===== src/rtl/melody_pkg.sv =====
// Shared state encoding and default sizing for the melody sequencer.
package melody_pkg;

  localparam int DEF_TICK_DIV = 12_500_000;
  localparam int DEF_ADDR_W   = 8;
  localparam int DEF_NOTE_W   = 6;
  localparam int DEF_DUR_W    = 4;

  typedef enum logic [2:0] {
    ST_IDLE  = 3'd0,
    ST_FETCH = 3'd1,
    ST_LOAD  = 3'd2,
    ST_PLAY  = 3'd3,
    ST_PAUSE = 3'd4,
    ST_END   = 3'd5
  } state_t;

endpackage


===== src/rtl/tick_divider.sv =====
// Duration prescaler: counts enabled cycles 0..TICK_DIV-1, flags the last one as tick.
// The count freezes while en is low; clr has priority over en.
module tick_divider #(
  parameter int TICK_DIV = melody_pkg::DEF_TICK_DIV
) (
  input  logic clk,
  input  logic reset,
  input  logic en,
  input  logic clr,
  output logic tick
);

  localparam int CW = (TICK_DIV > 2) ? $clog2(TICK_DIV) : 1;
  localparam logic [CW-1:0] LAST = CW'(TICK_DIV - 1);

  logic [CW-1:0] cnt_q, cnt_d;

  assign tick = en && (cnt_q == LAST);

  always_comb begin
    cnt_d = cnt_q;
    if (clr) begin
      cnt_d = '0;
    end else if (en) begin
      cnt_d = tick ? '0 : cnt_q + CW'(1);
    end
  end

  always_ff @(posedge clk or negedge reset) begin
    if (!reset) begin
      cnt_q <= '0;
    end else begin
      cnt_q <= cnt_d;
    end
  end

endmodule


===== src/rtl/melody_sequencer.sv =====
// Steps through a melody ROM, holding each note for rom_dur prescaler ticks.
// play pauses without losing position; restart and the end marker return to address 0.
module melody_sequencer
  import melody_pkg::*;
#(
  parameter int TICK_DIV = DEF_TICK_DIV,
  parameter int ADDR_W   = DEF_ADDR_W,
  parameter int NOTE_W   = DEF_NOTE_W,
  parameter int DUR_W    = DEF_DUR_W
) (
  input  logic              clk,
  input  logic              reset,
  input  logic              play,
  input  logic              restart,
  input  logic [ADDR_W-1:0] last_addr,
  output logic [ADDR_W-1:0] rom_addr,
  input  logic [NOTE_W-1:0] rom_note,
  input  logic [DUR_W-1:0]  rom_dur,
  output logic [NOTE_W-1:0] note_out,
  output logic              note_valid,
  output logic              song_end
);

  state_t            state_q, state_d;
  logic [ADDR_W-1:0] addr_q, addr_d;
  logic [NOTE_W-1:0] note_q, note_d;
  logic [DUR_W-1:0]  dur_q, dur_d;
  logic              song_end_q, song_end_d;
  logic              presc_en, presc_clr, tick;

  // The prescaler runs on every PLAY cycle, including the one where play drops,
  // so each PLAY cycle counts exactly once toward the note length.
  assign presc_en = (state_q == ST_PLAY);

  tick_divider #(
    .TICK_DIV(TICK_DIV)
  ) u_tick_divider (
    .clk  (clk),
    .reset(reset),
    .en   (presc_en),
    .clr  (presc_clr),
    .tick (tick)
  );

  always_comb begin
    state_d    = state_q;
    addr_d     = addr_q;
    note_d     = note_q;
    dur_d      = dur_q;
    song_end_d = 1'b0;
    presc_clr  = 1'b0;

    unique case (state_q)
      ST_IDLE: begin
        addr_d = '0;
        if (play) state_d = ST_FETCH;
      end
      ST_FETCH: state_d = ST_LOAD;
      ST_LOAD: begin
        note_d    = rom_note;
        dur_d     = rom_dur;
        presc_clr = 1'b1;
        if (rom_dur == '0) begin
          state_d    = ST_END;
          addr_d     = '0;
          song_end_d = 1'b1;
        end else if (play) begin
          state_d = ST_PLAY;
        end else begin
          state_d = ST_PAUSE;
        end
      end
      ST_PLAY: begin
        if (tick) dur_d = dur_q - DUR_W'(1);
        // A note-ending tick wins over a simultaneous pause request.
        if (tick && (dur_q == DUR_W'(1))) begin
          state_d = ST_FETCH;
          if (addr_q == last_addr) begin
            addr_d     = '0;
            song_end_d = 1'b1;
          end else begin
            addr_d = addr_q + ADDR_W'(1);
          end
        end else if (!play) begin
          state_d = ST_PAUSE;
        end
      end
      ST_PAUSE: begin
        if (play) state_d = ST_PLAY;
      end
      ST_END: begin
        addr_d  = '0;
        state_d = play ? ST_FETCH : ST_IDLE;
      end
      default: state_d = ST_IDLE;
    endcase

    if (restart) begin
      state_d    = play ? ST_FETCH : ST_IDLE;
      addr_d     = '0;
      note_d     = note_q;
      dur_d      = '0;
      song_end_d = 1'b0;
      presc_clr  = 1'b1;
    end
  end

  always_ff @(posedge clk or negedge reset) begin
    if (!reset) begin
      state_q    <= ST_IDLE;
      addr_q     <= '0;
      note_q     <= '0;
      dur_q      <= '0;
      song_end_q <= 1'b0;
    end else begin
      state_q    <= state_d;
      addr_q     <= addr_d;
      note_q     <= note_d;
      dur_q      <= dur_d;
      song_end_q <= song_end_d;
    end
  end

  assign rom_addr   = addr_q;
  assign note_out   = note_q;
  assign note_valid = (state_q == ST_PLAY);
  assign song_end   = song_end_q;

endmodule


===== config.mk =====
export PLATFORM = asap7
export DESIGN_NAME = melody_sequencer
export DESIGN_NICKNAME = d
export VERILOG_FILES = /design/src/rtl/melody_pkg.sv /design/src/rtl/tick_divider.sv /design/src/rtl/melody_sequencer.sv
export SDC_FILE = /design/constraint.sdc
export NUM_CORES = 1
export LEC_CHECK = 0
export ABC_AREA = 0
export BUFFER_PORTS_ARGS = -buffer_cell BUFx2_ASAP7_75t_R
export CAP_MARGIN = 20
export CORE_MARGIN = 1
export CORE_UTILIZATION = 55
export CORNER = BC
export CTS_BUF_LIST = BUFx4_ASAP7_75t_R BUFx8_ASAP7_75t_R
export DETAILED_ROUTE_END_ITERATION = 10
export HOLD_SLACK_MARGIN = 8.0
export PLACE_DENSITY = 0.77
export REMOVE_ABC_BUFFERS = 1
export SKIP_CTS_REPAIR_TIMING = 1
export SLEW_MARGIN = 20
export SYNTH_ARGS = -nofsm -noshare
export SYNTH_HDL_FRONTEND = slang
export SYNTH_SLANG_ARGS = --single-unit

===== constraint.sdc =====
# times in ps, capacitances in fF
create_clock -name clk -period 870 [get_ports clk]
set_clock_uncertainty 15 [all_clocks]
set_input_delay 87 -clock clk [delete_from_list [all_inputs] [get_ports clk]]
set_output_delay 87 -clock clk [all_outputs]
set_load 10 [all_outputs]

==> results of run 1 <==
## per-stage QoR
step           area, um2  cells  setup WS (ps)  hold WS, ps
6_report            47.2    437            546         32.4
5_1_grt             47.2    437            539         33.0
4_1_cts             47.2    437            548         32.4
3_5_place_dp        46.4    429            560         32.4
3_3_place_gp        46.4    429            563         31.2
2_1_floorplan       41.9    330            574         28.9
## synthesized netlist by cell type, drive strengths merged
cell and count:
DFFASRHQN 46, INV 38, AO21 28, AND2 23
OR3 23, BUF 19, OAI21 17, XOR2 17
OR4 16, OA21 15, AND3 9, AO32 7
OR5 7, AND4 6, NAND2 6, NOR2 6
OR2 6, AOI21 4, OA211 3, AO221 2
AOI22 2, AND5 1, AOI211 1, OAI22 1
TIEHI 1
## report_power, final
part / internal, uW / switching (uW)
registers: 61.0 / 6.52
clock network: 15.8 / 27.6
logic: 26.7 / 43.7
total: 104 / 77.7
## layer usage
| layer | up-vias | wire length, um | track usage |
|---|---|---|---|
| M7 | - | 0 | 0 |
| M6 | 0 | 0 | 0 |
| M5 | 0 | 26 | 0.0293 |
| M4 | 29 | 77 | 0.0202 |
| M3 | 214 | 369 | 0.170 |
| M2 | 1686 | 279 | 0.196 |
| M1 | 1152 | - | - |
## worst max-delay path by stage
| stage | startpoint | cells after the start | slack, ps | to |
|---|---|---|---|---|
| floorplan | u_tick_divider.cnt_q[0] | 6 | 574 | u_tick_divider.cnt_q[23] |
| global placement | restart | 7 | 563 | u_tick_divider.cnt_q[23] |
| detailed placement | restart | 7 | 560 | u_tick_divider.cnt_q[23] |
| CTS | state_q[2] | 4 | 548 | note_valid |
| global route | state_q[2] | 4 | 539 | note_valid |
| finish | state_q[2] | 4 | 546 | note_valid |
## layout make-up
class	count	area, um2
clock buffers	5	0.510
clock inverters	3	0.233
fillers	422	25.2
inverters	38	1.66
multi-input cells	200	20.8
flip-flops and latches	46	17.4
well taps	62	1.81
tie cells	46	2.01
repair buffers	37	2.70
## kinds of logic after synthesis
kind of cell / after synthesis / share of synthesized area
buffers and inverters: 57 / 0.0757
flip-flops: 46 / 0.421
AO/OA/AOI/OAI: 80 / 0.205
other: 1 / 0.00106
AND/OR/NAND/NOR: 103 / 0.231
XOR/XNOR: 17 / 0.0658
## registers in the layout (all words and copies together) (netlist names)
register / flops
u_tick_divider.cnt_q: 24
dur_q: 4
note_out: 6
state_q: 3
rom_addr: 8
song_end: 1
## worst max-delay path, cell delays in order, from the launching register on
cell and delay (ps):
DFFASRHQNx1 54, INVx1 26, OR3x1 42, INVx1 23, BUFx2 31
==> impl_metrics.ini, run 1 <==
[status]
outcome = finished clean

[yosys]
syn-cell-area_um2 = 41.4
ys_ff_latch = 46
ys_warn_count = 1
ys_top_cells_by_area = DFFASRHQNx1 42%, XOR2x2 6.6%, AO21x1 5.9%
yosysTopAreaCell = DFFASRHQNx1
syn_inst = 304
ys_seq_area_frac = 0.421
ys_types = 27
yosysTopAreaCellShare = 0.421
post_synth.cell_area_avg_um2 = 0.136

[layout]
final_util = 0.652
diodes = 0
layout_common_cells = 46 x DFFASRHQNx1, 46 x TIEHIx1, 38 x INVx1
final_nets = 396
layout-drive-gt1-share = 0.291
synthToLayoutAreaGrowth_pct = 13.9

[worst_setup_path]
r2r-start = u_tick_divider.cnt_q[0]
r2r-end = u_tick_divider.cnt_q[23]
r2r_setup_slack_ps = 558
critPathCaptureType = output port
cp.required_ps = 768
critical_path.max_fanout = 8
crit_path_start_kind = register
crit_arrival_ps = 222
critPathKind = reg -> out
ff2ff_path_depth = 6

[worst_hold_path]
min_path_type = reg -> reg
hold_start = rom_addr[4]
hold_depth = 1
hold_end = rom_addr[4]

[timing]
fin_crit_sh = 0.373
rsz0062_at_grt = no
period_needed_ps = 324
slew_headroom = 0.537
worstMarginPinSlew_ps = 148
hold_viol_final = 0
drv_slew = 0
fmaxAchievable_mhz = 3090
timing.setup.tns_ps = 0
setup_viol = 0

[clock_tree]
cts_sinks = 46
cts_tree = done
cts_buffer_depth = 2
cts-root-buf = BUFx4
clk_pin_slew_ps = 20
cts_buffers = 5
cts_htree_levels = 2
insertion_delay_ps = 43

[global_route]
grt_pass1_wl_um = 1250
grt_pass1_vias = 2761
grt_max_degree = 47
gr-total-overflow = 0
grt_usage = 0.0849

[drt]
drtIter0Drc = 83
routedWlPerCell_um = 1.72
drt-vias-per-instance = 7.05
ant_nets = 0
drt_wl_total_um = 753
drt-pass1-iter-count = 3
drt_drc_violations_left = 0
via_count = 3081

[run]
drv_cap = 0

[floorplanning]
ios = 38
dieArea_um2 = 114
start_util = 0.573
core_area_um2 = 72.3
die_h_um = 10.7
die_x_um = 10.7
rows = 31

[place]
gp_congestion = 0.581
dp_hpwl_um = 568
port_buffers = 37

[power_and_ir_drop]
cellPowerDensity_mw_per_mm2 = 3850
p_leak_uw = 0.0225
power.total_uw = 181
ir_worst_vdd_mv = 1.23
(Power assumes the default switching activity.)
==> inputs of run 2 (changes only) <==
clock period = 300 ps   (was 870 ps; I/O delays follow)
==> run 2 against run 1 <==
Global-route usage up 0.22 points; core utilization up 3.7 points; sequential share of layout area down 2.0 points; sequential power rose to 2.8 times the previous value; critical path type is now reg -> reg; critical endpoint is now u_tick_divider.cnt_q[23].
==> impl_metrics.ini, run 2 (synthesis gave the netlist of run 1 again) <==
[layout]
regMostFlops = u_tick_divider.cnt_q
final_util = 0.689
largest_register_ffs = 24
final_area_um2 = 49.8
synthToLayoutAreaGrowth_pct = 20.3
layout_common_cells = 63 x BUFx2, 46 x DFFASRHQNx1, 46 x TIEHIx1
diodes = 0
final_nets = 432
layout-drive-gt1-share = 0.351
layout_commonest_cell = BUFx2

[timing]
slew_headroom = 0.525
fin_crit_sh = 0.918
rsz0062_at_grt = no
worstMarginPinSlew_ps = 152
timing.setup.tns_ps = 0
drv_slew = 0
period_needed_ps = 275
fmaxAchievable_mhz = 3630
hold_viol_final = 0
setup_viol = 0

[drt]
routedWlPerCell_um = 1.70
drt_wl_total_um = 803
ant_nets = 0
drt-vias-per-instance = 6.71
drt-pass1-iter-count = 6
drt_drc_violations_left = 0
via_count = 3166
drtIter0Drc = 63

[status]
outcome = finished clean

[place]
port_buffers = 37
gp_congestion = 0.556
dp_hpwl_um = 582
placed_area_um2 = 47.3

[global_route]
gr-total-overflow = 0
grt_max_degree = 47
grt_usage = 0.0872
grt_pass1_wl_um = 1280
grt_pass1_vias = 2777

[floorplanning]
ios = 38
rows = 31
start_util = 0.573
die_x_um = 10.7
core_area_um2 = 72.3
die_h_um = 10.7
dieArea_um2 = 114

[clock_tree]
cts_htree_levels = 2
insertion_delay_ps = 43
clk_pin_slew_ps = 20
cts_buffers = 5
cts_tree = done
cts_buffer_depth = 2
cts-root-buf = BUFx4
cts_sinks = 46

[worst_setup_path]
crit_start = u_tick_divider.cnt_q[2]
max_stage_delay_ps = 55
path_depth = 6
crit_path_start_kind = register
critPathCaptureType = register
endpoint = u_tick_divider.cnt_q[23]
r2r-start = u_tick_divider.cnt_q[2]
ff2ff_path_depth = 6
crit_family = simple AND/OR/NAND/NOR gates
r2r_setup_slack_ps = 25
r2r-end = u_tick_divider.cnt_q[23]
slowest_stage = DFFASRHQNx1
critical_path.max_fanout = 5
cp_common_cell = OR5x1
path_buf_inv = 0
cp_cell_sequence = OR5x1, OR5x1, OR5x1, OR3x1, XOR2x2, AND2x2
critPathKind = reg -> reg
cp.required_ps = 315
crit_arrival_ps = 291

[power_and_ir_drop]
ir_worst_vdd_mv = 3.75
p_leak_uw = 0.0248
cellPowerDensity_mw_per_mm2 = 10900

[run]
drv_cap = 0

[worst_hold_path]
min_path_type = in -> async
## run 2: changes by cell type in the layout (fill, tap and decap cells not counted), sizes merged
cell	delta
INV	-1
BUF	+36
## run 2: cell type report
cell class / instances / area, um2
multi-input cells: 200 / 20.8
well taps: 62 / 1.81
clock inverters: 2 / 0.117
repair buffers: 73 / 5.47
clock buffers: 5 / 0.510
tie cells: 46 / 2.01
inverters: 38 / 1.66
flip-flops and latches: 46 / 17.4
fillers: 394 / 22.5
## run 2: power by group
part           internal, uW  switching [uW]  total [uW]
registers               177            14.9         192
clock network          42.5            73.7         116
logic                  97.3             137         235
total                   317             226         543
## run 2: worst min-delay path by stage
stage | depth (start not counted) | start | endpoint | slack, ps
floorplan | 0 | reset | dur_q[0] | -2
global placement | 2 | rom_note[5] | note_out[5] | 30
detailed placement | 2 | rom_note[4] | note_out[4] | 30
CTS | 2 | rom_note[4] | note_out[4] | -18
global route | 5 | rom_dur[0] | dur_q[0] | 8
finish | 2 | reset | rom_addr[6] | 7
## run 2: layer usage
| metal | vias up | wire [um] | part of all wire | global-route usage |
|---|---|---|---|---|
| M4 | 26 | 87 | 0.11 | 0.0220 |
| M7 | - | 0 | 0 | 0 |
| M3 | 217 | 395 | 0.49 | 0.166 |
| M6 | 0 | 0 | 0 | 0 |
| M2 | 1700 | 289 | 0.36 | 0.207 |
| M5 | 0 | 31 | 0.039 | 0.0330 |
| M1 | 1223 | - | - | - |
## run 2: through the flow
| step | hold WS (ps) | setup WS, ps | total power [uW] | cells |
|---|---|---|---|---|
| 2_1_floorplan | -1.90 | 3.85 | 362 | 330 |
| 3_3_place_gp | 29.8 | 31.2 | 407 | 439 |
| 3_5_place_dp | 30.0 | 29.4 | 409 | 439 |
| 4_1_cts | -17.9 | 25.6 | 522 | 446 |
| 5_1_grt | 8.28 | 19.5 | 559 | 472 |
| 6_report | 6.84 | 24.7 | 543 | 472 |
==> inputs of run 3 (changes only) <==
MAX_ROUTING_LAYER = M5   (was not set)
==> run 3 against run 2 <==
Design area grew 0.56%; via count is 1.3% higher; sequential share of layout area down 0.19 points; core utilization increased by 0.38 points; critical endpoint is now dur_q[0]; count of clock-buffer cells in the layout up 1.
==> impl_metrics.ini, run 3 (synthesis gave the netlist of run 1 again) <==
[run]
drv_cap = 0

[timing]
rsz0062_at_grt = no
slew_headroom = 0.478
hold_ws_ps = 0.808
period_needed_ps = 281
setup_viol = 0
worstMarginPinSlew_ps = 167
drv_slew = 0
fin_crit_sh = 0.937
timing.setup.tns_ps = 0
setup_ws_ps = 18.9
hold_viol_final = 0
fmaxAchievable_mhz = 3560

[place]
pre_cts_slack_ps = 29.3
dp_cells = 439
dp_hpwl_um = 589
gp_congestion = 0.600
port_buffers = 37

[worst_setup_path]
r2r-start = u_tick_divider.cnt_q[2]
r2r-end = dur_q[0]
endpoint = dur_q[0]
critPathKind = reg -> reg
critical_path.max_fanout = 18
cp.required_ps = 316
crit_arrival_ps = 297
r2r_setup_slack_ps = 19
critPathCaptureType = register
crit_start = u_tick_divider.cnt_q[2]
crit_path_start_kind = register
ff2ff_path_depth = 7

[power_and_ir_drop]
p_leak_uw = 0.0251
ir_worst_vdd_mv = 3.33
power.total_uw = 565
cellPowerDensity_mw_per_mm2 = 11300

[floorplanning]
start_util = 0.573
dieArea_um2 = 114
core_area_um2 = 72.3
rows = 31
die_h_um = 10.7
ios = 38
die_x_um = 10.7

[layout]
final_nets = 433
stdcell_count = 474
synthToLayoutAreaGrowth_pct = 21.0
layout_common_cells = 64 x BUFx2, 46 x DFFASRHQNx1, 46 x TIEHIx1
layout_commonest_cell = BUFx2
fillers = 416
regMostFlops = u_tick_divider.cnt_q
largest_register_ffs = 24
diodes = 0
layout-drive-gt1-share = 0.354

[clock_tree]
cts_sinks = 46
cts_htree_levels = 2
cts_buffer_depth = 2
cts_tree = done
insertion_delay_ps = 44
cts_buffers = 5
clk_pin_slew_ps = 22
cts-root-buf = BUFx4

[status]
outcome = finished clean

[drt]
drt_drc_violations_left = 0
drtIter0Drc = 82
drt_wl_total_um = 807
drt-vias-per-instance = 6.76
via_count = 3206
routedWlPerCell_um = 1.70
drt-pass1-iter-count = 3
ant_nets = 0

[global_route]
m2_usage = 0.214
m3_usage = 0.172
gr-total-overflow = 0
grt_usage = 0.114
grt_max_degree = 47
grt_pass1_vias = 2822
use_m4 = 0.0155
grt_pass1_wl_um = 1290
grt.busiest_layer = M2

[worst_hold_path]
min_path_type = in -> async
[run 3: cell count changes in the layout (fill, tap and decap cells not counted)]
cell,before,now
INVx4,0,1
BUFx2,63,64
BUFx8,0,1
INVx2,2,1
[run 3: power breakdown]
group | leakage (uW) | switching (uW) | total (uW) | internal (uW)
Combinational | 0.0197 | 139 | 237 | 98.0
Sequential | 0.00473 | 14.8 | 192 | 177
Clock | 0.000631 | 78.1 | 136 | 58.3
Total | 0.0251 | 232 | 565 | 333
[run 3: layout make-up]
type                            instances  area [um2]  share of cell area
Tie cell                               46        2.01              0.0402
Sequential cell                        46        17.4               0.348
Inverter                               38        1.66              0.0332
Tap cell                               62        1.81              0.0361
Clock buffer                            6       0.685              0.0137
Clock inverter                          2       0.146             0.00291
Multi-Input combinational cell        200        20.8               0.415
Timing Repair Buffer                   74        5.54               0.111
[run 3: routing by layer]
metal / routed length (um) / up-vias
M1: - / 1226
M2: 312 / 1722
M3: 391 / 234
M4: 77 / 24
M5: 25 / 0
M6: 0 / 0
M7: 0 / -
[run 3: how the worst min path moves through the flow]
stage                     start          end  slack, ps  cells past startpoint
finish                    reset  rom_addr[5]        0.8                      2
global route              reset  rom_addr[6]          4                      2
CTS                 rom_note[5]  note_out[5]        -19                      2
detailed placement  rom_note[5]  note_out[5]         30                      2
global placement    rom_note[5]  note_out[5]         30                      2
floorplan                 reset     dur_q[0]         -2                      0
[run 3: metrics by stage]
stage	util	instance area, um2
2_1_floorplan	-	41.9
3_3_place_gp	0.654	47.3
3_5_place_dp	0.654	47.3
4_1_cts	0.665	48.1
5_1_grt	0.693	50.1
6_report	0.693	50.1
[run 3: critical path, cell delays in order, from the launching register on]
cell and delay, ps:
DFFASRHQNx1 56, OR4x1 37, OR5x1 38, OR4x1 35, AND2x2 33, AO21x1 23
OAI22x1 11, BUFx2 16
